$ cat src/rtl/wb_sequencer.sv
// wb_sequencer: multi-cycle writeback controller for the 16-bit RISC datapath.
// It accepts one writeback request at a time and drives the 3-way writeback
// mux select. The select values are 00 for the sign-extended immediate, 01 for
// data-memory read data and 10 for store/forward data. A load issues a
// one-cycle memory read and waits for read-valid under a timeout. The
// controller then pulses the register-file write strobe.
//
// Ports:
//   clk, rst         clock (rising edge), synchronous active-high reset
//   req_valid/ready  request handshake; ready is high only in IDLE
//   req_kind         00 immediate, 01 memory load, 10/11 direct data
//   req_rd           destination register
//   req_addr         data-memory address (loads only)
//   mem_rd_en        one-cycle data-memory read strobe
//   mem_addr         data-memory read address, held after the read
//   mem_rd_valid     memory read data valid
//   m5_sel           writeback mux select, held from acceptance to next request
//   rf_we, rf_waddr  one-cycle register-file write strobe and address
//   busy             high whenever the controller is not IDLE
//   timeout_err      one-cycle pulse when a load is aborted
module wb_sequencer #(
  parameter int N       = 16,
  parameter int RF_AW   = 3,
  parameter int TIMEOUT = 15,
  parameter int TW      = 4
) (
  input  logic             clk,
  input  logic             rst,
  input  logic             req_valid,
  output logic             req_ready,
  input  logic [1:0]       req_kind,
  input  logic [RF_AW-1:0] req_rd,
  input  logic [N-1:0]     req_addr,
  output logic             mem_rd_en,
  output logic [N-1:0]     mem_addr,
  input  logic             mem_rd_valid,
  output logic [1:0]       m5_sel,
  output logic             rf_we,
  output logic [RF_AW-1:0] rf_waddr,
  output logic             busy,
  output logic             timeout_err
);

  typedef enum logic [1:0] {
    IDLE     = 2'd0,
    MEM_REQ  = 2'd1,
    MEM_WAIT = 2'd2,
    WRITE    = 2'd3
  } state_t;

  // The wait counter holds the index of the current MEM_WAIT cycle, so the
  // abort fires at the end of the TIMEOUT-th wait cycle.
  localparam logic [TW-1:0] CNT_LAST = TW'(TIMEOUT - 1);

  state_t        state_r;
  logic [TW-1:0] cnt_r;

  // Handshake and status decode straight from the state register.
  assign req_ready = (state_r == IDLE);
  assign busy      = (state_r != IDLE);

  // Controller FSM. The latched kind, rd and addr live directly in the
  // m5_sel, rf_waddr and mem_addr output registers. The strobes are computed
  // from the next state, so they appear in the cycle of the state they
  // belong to.
  always_ff @(posedge clk) begin
    if (rst) begin
      state_r     <= IDLE;
      cnt_r       <= '0;
      m5_sel      <= 2'b00;
      rf_we       <= 1'b0;
      rf_waddr    <= '0;
      mem_rd_en   <= 1'b0;
      mem_addr    <= '0;
      timeout_err <= 1'b0;
    end else begin
      rf_we       <= 1'b0;
      mem_rd_en   <= 1'b0;
      timeout_err <= 1'b0;
      case (state_r)
        IDLE: begin
          if (req_valid) begin
            rf_waddr <= req_rd;
            if (req_kind == 2'b01) begin
              // mem_addr only moves on a load, so it keeps the last read address.
              m5_sel    <= 2'b01;
              mem_addr  <= req_addr;
              mem_rd_en <= 1'b1;
              state_r   <= MEM_REQ;
            end else begin
              // Kinds 10 and 11 both select store/forward data.
              m5_sel  <= (req_kind == 2'b00) ? 2'b00 : 2'b10;
              rf_we   <= 1'b1;
              state_r <= WRITE;
            end
          end else begin
            state_r <= IDLE;
          end
        end
        MEM_REQ: begin
          // Read-valid is not looked at here; the memory answers no earlier
          // than the first wait cycle.
          cnt_r   <= '0;
          state_r <= MEM_WAIT;
        end
        MEM_WAIT: begin
          if (mem_rd_valid) begin
            // Data arriving on the last wait cycle still wins over the abort.
            rf_we   <= 1'b1;
            state_r <= WRITE;
          end else if (cnt_r == CNT_LAST) begin
            timeout_err <= 1'b1;
            state_r     <= IDLE;
          end else begin
            cnt_r   <= cnt_r + TW'(1);
            state_r <= MEM_WAIT;
          end
        end
        WRITE: begin
          state_r <= IDLE;
        end
        default: begin
          state_r <= IDLE;
        end
      endcase
    end
  end

endmodule

$ cat config.mk
export PLATFORM = ihp-sg13g2
export DESIGN_NAME = wb_sequencer
export DESIGN_NICKNAME = d
export VERILOG_FILES = /design/src/rtl/wb_sequencer.sv
export SDC_FILE = /design/constraint.sdc
export NUM_CORES = 1
export LEC_CHECK = 0
export ABC_AREA = 1
export BUFFER_PORTS_ARGS = -buffer_cell sg13g2_buf_2
export CORE_MARGIN = 24
export CORE_UTILIZATION = 54
export DETAILED_ROUTE_END_ITERATION = 10
export GPL_TIMING_DRIVEN = 0
export PLACE_DENSITY = 0.84
export SLEW_MARGIN = 25
export SYNTH_ARGS = -nofsm -noshare
export SYNTH_HDL_FRONTEND = slang
export SYNTH_SLANG_ARGS = --single-unit
$ cat constraint.sdc
create_clock -name clk -period 2.5 [get_ports clk]
set_clock_uncertainty 0.05 [all_clocks]
set_input_delay 0.5 -clock clk [delete_from_list [all_inputs] [get_ports clk]]
set_output_delay 0.5 -clock clk [all_outputs]
set_load 0.005 [all_outputs]
==> flow_summary.toml, run 1 <==
[clock_network]
clk_pin_slew_ps = 50
h-tree-depth = 3
cts_hold_buf = 0
cts_post_setup_buffers_inserted = 0
ctsResizeCount = 0
clk_latency_ps = 230
cts_max_path_buffers = 2
cts-root-buf = "buf_2"
cts_buffers = 9
cts_tree = "done"
cts_num_sinks = 30

[pwr]
irDropWorstVdd_mv = 1.335
powerDensity_mw_per_mm2 = 302.5
p_leak_uw = 0.08296

[setup_path]
cpPeakStageDelay_ps = 210
crit_fanout = 8
cp.arrival_ps = 1440
slowest_stage = "nor3_2"
cp.required_ps = 2540
cp-start-kind = "primary input"
path_class = "in -> reg"
crit_path_end_kind = "flop"
cp_cell_sequence = "buf_2, inv_1, nor3_2, nand2_2, buf_4, buf_1, o21ai_1, a21oi_1"

[cells_and_area]
fin_nets = 267
final_common_cell = "buf_2"
drive_above_1_share_pct = 26.03
n_antenna_cell = 0
final_cell_mix = "buf_2, inv_1, dfrbpq_1, tiehi, a21oi_1"
area_growth_pct = 32.34
final_cells = 242
fin_area_sq_mm = 0.003208

[job]
maxCapViolations = 0

[timing]
setup_viol = 0
fin_crit_ps = 1397
hold_viol = 0
fanout_violations = 0
fmax_ghz = 0.7158
relSlewSlack_pct = 89.63
finalCritPeriodShare_pct = 55.88
maxSlewViolCount = 0
setup-tns-final_ps = 0
rsz0062_at_grt = "false"
tightest_slew_ps = 260.0

[floorplan]
dieArea_sq_mm = 0.01323
start_util_pct = 56.54
design.core.area_sq_mm = 0.004287
rows = 17
dieWidth_microns = 115
taps = 0
ios = 51
die_h_microns = 115

[route]
route.metal3.wl_mm = 2.467
route.detailed.wl_per_inst_microns = 21.99
wl_mm = 5.322
vias = 1181
metal4_wirelength_microns = 39
viasPerCell = 4.880
ant_nets = 0
drt_iter0_markers = 45
drc = 0
drt-metal2-wl_mm = 2.815
first_pass_iters = 4

[grt]
grt_pass1_wl_mm = 8.078
grt.overflow.total = 0
grt_pass1_vias = 1249
grt_max_degree = 9
grtUsagemetal4_pct = 0
grtUsageTotal_pct = 5.941
use_metal2_pct = 14.86
gr-usage-metal3_pct = 9.541
grt-busiest-layer = "Metal2"
antenna_found_initial = 0

[run_status]
status = "finished, final reports clean"

[synthesis]
syn_area_sq_mm = 0.002424
yosysSeqAreaShare_pct = 60.63
synthCells = 148
synth_seq_cells = 30
yosysUniqueCellTypes = 20
syn_avg_cell_area_sq_um = 16.38
ys.warnings.count = 1

[placed_design]
hpwl_mm = 4.537
placed_cells = 231
postPlaceCellArea_sq_mm = 0.003115
place.gp.congestion = 0.5452
numPortBuffers = 49

[min_path]
hold_path.class = "reg -> reg"
-- kinds of logic after synthesis --
group	synth area share, %
AOI/OAI and AO/OA	17.59
buffers and inverters	8.982
and+or+nand+nor	11.90
DFF	60.63
xor gates and xnor gates	0.5988
other	0.2994
-- where the power goes --
part	switching [uW]	internal, uW
logic	57.0	41.1
clock network	105	72.7
registers	10.6	684
total	172	798
-- cell usage after synthesis --
cell type | n | share of area, %
dfrbpq_1 | 30 | 61
buf_1 | 3 | 0.90
o21ai_1 | 21 | 7.9
inv_1 | 29 | 6.5
buf_4 | 2 | 1.2
nor3_1 | 1 | 0.37
nor3_2 | 1 | 0.67
nand2b_1 | 1 | 0.37
xnor2_1 | 1 | 0.60
a21oi_1 | 26 | 9.7
nor2b_1 | 2 | 0.75
nand2_1 | 15 | 4.5
and3_1 | 1 | 0.52
nand2_2 | 1 | 0.45
and4_1 | 1 | 0.60
buf_2 | 1 | 0.37
nand3_1 | 4 | 1.5
tiehi | 1 | 0.30
and2_1 | 1 | 0.37
nor2_1 | 6 | 1.8
-- layer usage --
metal / part of all wire [%] / up-vias
Metal1: - / 653
Metal3: 46 / 13
Metal5: 0 / -
Metal2: 53 / 515
Metal4: 0.73 / 0
-- worst paths after layout --
check	slack, ps	endpoint	depth (start not counted)	startpoint
worst min register to register	240	mem_addr[2]$_SDFFE_PP0P_	2	mem_addr[2]$_SDFFE_PP0P_
worst max register to register	1190	mem_addr[13]$_SDFFE_PP0P_	6	state_r[0]$_SDFF_PP0_
worst max-delay path	1100	mem_addr[13]$_SDFFE_PP0P_	8	req_valid
worst min-delay path	240	mem_addr[2]$_SDFFE_PP0P_	2	mem_addr[2]$_SDFFE_PP0P_
-- area by class of cell --
class,count,area (sq um)
inverters,29,157.9
plain buffers,6,59.88
multi-input cells,82,729.4
clock buffers,9,81.65
tie cells,30,217.7
flip-flops and latches,30,1470
fillers,198,1080
clock inverters,2,10.89
repair buffers,54,480.8
-- sequential cells by signal (all words and copies together) (netlist names) --
register / cells
mem_rd_en: 1
cnt_r: 4
m5_sel: 2
rf_we: 1
rf_waddr: 3
mem_addr: 16
timeout_err: 1
state_r: 2
-- worst max-delay path, delay by kind of cell --
family	cells	cell delay, ps
simple gates	2	390
buf+inv	4	360
compound gates	2	180
-- metrics by stage --
| stage | util (%) | hold slack [ps] | total power (uW) | setup WS, ps |
|---|---|---|---|---|
| 2_1_floorplan | - | 223.4 | 747.8 | 1252 |
| 3_3_place_gp | 71.82 | 224.9 | 792.2 | 1079 |
| 3_5_place_dp | 72.66 | 226.9 | 801.5 | 876.3 |
| 4_1_cts | 74.82 | 241.3 | 972.8 | 1122 |
| 5_1_grt | 74.82 | 269.2 | 1010 | 1046 |
| 6_report | 74.82 | 238.3 | 970.4 | 1103 |
Note: power is estimated with default switching activity, not from simulation.
==> run 2: changes to the inputs <==
CORE_UTILIZATION = 45   (was 54)
PLACE_DENSITY = 0.75   (was 0.84)
clock period = 1.26 ns   (was 2.5 ns; I/O delays follow)
==> run 2 against run 1 <==
Effect of this change:
- flip-flop and latch count unchanged
- clock power rose to 2.7 times the previous value
- clock-buffer cell count unchanged
- global-route usage down 1.2 points
- first-iteration DRC count up 18%
- register-to-register slack worse by 1100 ps
- die area up 11%
- core utilization down 8.6 points
- hold slack worse by 95 ps
- highest routed layer unchanged
==> flow_summary.toml, run 2 (synthesis results as in run 1) <==
[cells_and_area]
drive_above_1_share_pct = 25.61
final_cells = 246
final_common_cell = "buf_2"
top_register = "mem_addr"
final_cell_mix = "buf_2, inv_1, dfrbpq_1, tiehi, a21oi_1"
fin_area_sq_mm = 0.003286
largest_reg_flops = 16
fin_nets = 271
n_antenna_cell = 0
largest_registers = "mem_addr: 16 flops, cnt_r: 4 flops, rf_waddr: 3 flops"
area_growth_pct = 35.55
final_core_util_pct = 66.19

[setup_path]
crit_path_end_kind = "flop"
crit_fanout = 8
path_class = "reg -> reg"
r2r_cells = 6
cp.required_ps = 1310
r2r-end = "mem_addr[8]$_SDFFE_PP0P_"
r2r_slack_ps = 100
cp-start-kind = "flop"
cp.arrival_ps = 1200
worstReg2RegStart = "state_r[0]$_SDFF_PP0_"

[floorplan]
dieArea_sq_mm = 0.01474
design.core.area_sq_mm = 0.004964
start_util_pct = 48.83
dieWidth_microns = 121.4
rows = 18
taps = 0
die_h_microns = 121.4
ios = 51

[clock_network]
cts_max_path_buffers = 2
clk_latency_ps = 220
cts_tree = "done"
cts-root-buf = "buf_4"
clk_pin_slew_ps = 40
h-tree-depth = 3
cts_num_sinks = 30
cts_hold_buf = 0
cts_buffers = 9

[grt]
grtUsageTotal_pct = 4.788
antenna_found_initial = 0
grt_pass1_wl_mm = 7.250
grt_pass1_vias = 1164
grt.overflow.total = 0
grt_max_degree = 9

[timing]
fmax_ghz = 0.8641
relSlewSlack_pct = 93.05
fin_crit_ps = 1157
finalCritPeriodShare_pct = 91.84
fin_hold_ws_ps = 143.3
setup_viol = 0
rsz0062_at_grt = "false"
hold_viol = 0
maxSlewViolCount = 0
tightest_slew_ps = 174.3
fanout_violations = 0

[route]
vias = 1124
drt-metal2-wl_mm = 2.650
metal4_wirelength_microns = 9
wl_mm = 5.021
route.metal3.wl_mm = 2.361
routed.top_layer = "Metal4"
drt_iter0_markers = 53
route.detailed.wl_per_inst_microns = 20.41
ant_nets = 0
viasPerCell = 4.569
drc = 0
first_pass_iters = 3

[placed_design]
postPlaceCellArea_sq_mm = 0.003115
hpwl_mm = 4.126
placed_cells = 231
numPortBuffers = 49
place.gp.congestion = 0.5247

[min_path]
hold_path.class = "in -> reg"
holdCritStartpoint = "req_rd[2]"
hold_end = "rf_waddr[2]$_SDFFE_PP0P_"
hold_depth = 3

[pwr]
p_leak_uw = 0.1184
powerDensity_mw_per_mm2 = 626.0
irDropWorstVdd_mv = 4.465

[run_status]
status = "finished, final reports clean"

[job]
maxCapViolations = 0
[run 2: cell type report]
cell class	instances	area (sq um)
tie	30	217.7
inverter	29	157.9
buffer	6	59.88
clock inverter	2	10.89
fill	272	1678
timing repair buffer	58	509.8
clock buffer	9	130.6
sequential	30	1470
multi-input combinational	82	729.4
[run 2: worst max path at each step]
stage	cells after the start	end	from	slack (ps)
final	6	mem_addr[8]$_SDFFE_PP0P_	state_r[0]$_SDFF_PP0_	100
after global routing	6	mem_addr[0]$_SDFFE_PP0P_	state_r[0]$_SDFF_PP0_	20
after CTS	6	mem_addr[0]$_SDFFE_PP0P_	state_r[0]$_SDFF_PP0_	20
after detailed placement	8	mem_addr[1]$_SDFFE_PP0P_	req_valid	-100
after global placement	7	mem_addr[7]$_SDFFE_PP0P_	req_valid	70
after floorplan	6	mem_addr[10]$_SDFFE_PP0P_	req_valid	260
[run 2: metal layers]
metal	global-route usage, %	vias up
Metal1	-	664
Metal2	11.11	456
Metal3	8.340	4
Metal4	0	0
Metal5	0	-
[run 2: where the power goes]
part | switching (uW) | internal (uW) | total (uW)
sequential | 20.7 | 1360 | 1380
combinational | 107 | 86.0 | 193
clock | 216 | 265 | 481
total | 344 | 1710 | 2060
[run 2: timing repair]
action	4_1_cts	5_1_grt
pin swaps	1	1
setup buffers	0	4
gates resized for setup	0	0
endpoints found under the setup margin	4	17
[run 2: worst max-delay path: stages, from the launching register on]
cell	delay, ps
dfrbpq_1	220
nor3_2	180
nand2_2	160
buf_4	120
buf_1	140
o21ai_1	120
a21oi_1	50
[run 2: stage by stage]
step / setup TNS [ps] / total power [uW] / setup WS (ps)
after global placement: 0 / 1576 / 66.46
after global routing: 0 / 2144 / 19.36
after CTS: 0 / 2070 / 16.62
final: 0 / 2057 / 102.8
after detailed placement: -1088 / 1584 / -96.25
after floorplan: 0 / 1484 / 259.7
==> run 3: changes to the inputs <==
CORE_UTILIZATION = 33   (was 45)
PLACE_DENSITY = 0.57   (was 0.75)
==> run 3 against run 2 <==
Effect of this change:
- largest cell class unchanged
- sequential share of layout area rose by 0.30 points
- flip-flop and latch count did not move
- global-route usage fell by 0.35 points
- cell area fell by 0.66%
- die area rose by 21%
- clock-buffer cell count did not move
- worst setup slack improved by 41 ps
- critical endpoint is now mem_addr[10]$_SDFFE_PP0P_
==> flow_summary.toml, run 3 (synthesis results as in run 1) <==
[grt]
grt_max_degree = 9
grt.overflow.total = 0
grt-busiest-layer = "Metal2"
grtUsageTotal_pct = 4.435
grtUsagemetal4_pct = 0
grt_pass1_wl_mm = 8.186
grt_pass1_vias = 1295
gr-usage-metal3_pct = 7.898
antenna_found_initial = 0
use_metal2_pct = 10.05

[pwr]
irDropWorstVdd_mv = 5.823
switching_share_pct = 17.09
p_seq_share_pct = 67.1
p_sw_uw = 352.5
p_leak_uw = 0.2498
internal-power_uw = 1710
power_uw = 2062
comb_power_share_pct = 9.1
powerDensity_mw_per_mm2 = 631.9
power.share.clock_pct = 23.8

[cells_and_area]
final_cell_mix = "buf_2, inv_1, dfrbpq_1, tiehi, a21oi_1"
final_common_cell = "buf_2"
largest_reg_flops = 16
largest_registers = "mem_addr: 16 flops, cnt_r: 4 flops, rf_waddr: 3 flops"
final_cells = 243
drive_above_1_share_pct = 25.93
area_growth_pct = 34.66
final_core_util_pct = 45.94
n_antenna_cell = 0
fin_nets = 268
fin_area_sq_mm = 0.003264
top_register = "mem_addr"

[timing]
tightest_slew_ps = 188.8
finalCritPeriodShare_pct = 88.62
setup_viol = 0
maxSlewViolCount = 0
rsz0062_at_grt = "false"
fanout_violations = 0
fmax_ghz = 0.8956
hold_viol = 0
relSlewSlack_pct = 92.47
fin_crit_ps = 1117
setup-tns-final_ps = 0

[placed_design]
placed_cells = 231
place.gp.congestion = 0.5341
numPortBuffers = 49
postPlaceCellArea_sq_mm = 0.003115
hpwl_mm = 4.303

[setup_path]
worstPathBufferInverterCount = 2
cpPeakStageDelay_ps = 220
cp.required_ps = 1310
cp_top_family = "simple AND/OR/NAND/NOR gates"
cp_cell_sequence = "nor3_2, nand2_2, buf_4, buf_1, o21ai_1, a21oi_1"
crit_path_end_kind = "flop"
cp.arrival_ps = 1170
crit_fanout = 8
path_class = "reg -> reg"
slowest_stage = "dfrbpq_1"
cp-start-kind = "flop"

[clock_network]
clk_pin_slew_ps = 40
cts_post_setup_buffers_inserted = 1
clk_latency_ps = 220
cts_tree = "done"
cts_num_sinks = 30
cts_buffers = 9
ctsResizeCount = 0
h-tree-depth = 3
cts-root-buf = "buf_4"
cts_max_path_buffers = 2
cts_hold_buf = 0

[floorplan]
ios = 51
die_h_microns = 133.7
design.core.area_sq_mm = 0.007105
dieArea_sq_mm = 0.01788
taps = 0
rows = 22
dieWidth_microns = 133.7
start_util_pct = 34.12

[run_status]
status = "finished, final reports clean"

[route]
vias = 1153
drt_iter0_markers = 62
route.detailed.wl_per_inst_microns = 21.97
ant_nets = 0
first_pass_iters = 4
viasPerCell = 4.745
drc = 0
wl_mm = 5.339

[job]
maxCapViolations = 0

[min_path]
hold_path.class = "in -> reg"
==> run 3: worst paths after layout <==
path | startpoint | end | slack [ps] | cells past startpoint
worst min-delay path | req_rd[1] | rf_waddr[1]$_SDFFE_PP0P_ | 140 | 3
worst max-delay path | state_r[0]$_SDFF_PP0_ | mem_addr[10]$_SDFFE_PP0P_ | 140 | 6
worst max register to register | state_r[0]$_SDFF_PP0_ | mem_addr[10]$_SDFFE_PP0P_ | 140 | 6
worst min register to register | mem_addr[6]$_SDFFE_PP0P_ | mem_addr[6]$_SDFFE_PP0P_ | 240 | 2
==> run 3: worst register-to-register path: stages (launching register included) <==
cell      delay (ps)
dfrbpq_1         220
nor3_2           120
nand2_2          150
buf_4            120
buf_1            150
o21ai_1          130
a21oi_1           50
==> run 3: stage by stage <==
stage | setup slack [ps] | hold slack (ps)
3_5_place_dp | -167.9 | 227.5
5_1_grt | 21.13 | 122.7
3_3_place_gp | 8.235 | 224.9
2_1_floorplan | 259.7 | 223.4
4_1_cts | 124.2 | 126.1
6_report | 143.5 | 142.9
==> run 3: per-layer routing <==
metal | vias to the layer above | wire (microns)
Metal5 | - | 0
Metal4 | 0 | 2
Metal3 | 2 | 2668
Metal2 | 492 | 2668
Metal1 | 659 | -
==> run 3: layout make-up <==
| cell class | count | area (sq um) |
|---|---|---|
| multi-input cells | 82 | 729.4 |
| tie cells | 30 | 217.7 |
| flip-flops and latches | 30 | 1470 |
| plain buffers | 6 | 59.88 |
| clock inverters | 2 | 10.89 |
| repair buffers | 55 | 488.1 |
| fillers | 462 | 3841 |
| clock buffers | 9 | 130.6 |
| inverters | 29 | 157.9 |
==> run 3: power groups by stage <==
stage / Clock (uW) / Combinational, uW / Sequential, uW
after detailed placement: 0 / 190 / 1400
final: 491 / 188 / 1380
after CTS: 513 / 192 / 1380
after global placement: 0 / 185 / 1400
after floorplan: 0 / 89.3 / 1390
after global routing: 555 / 218 / 1390
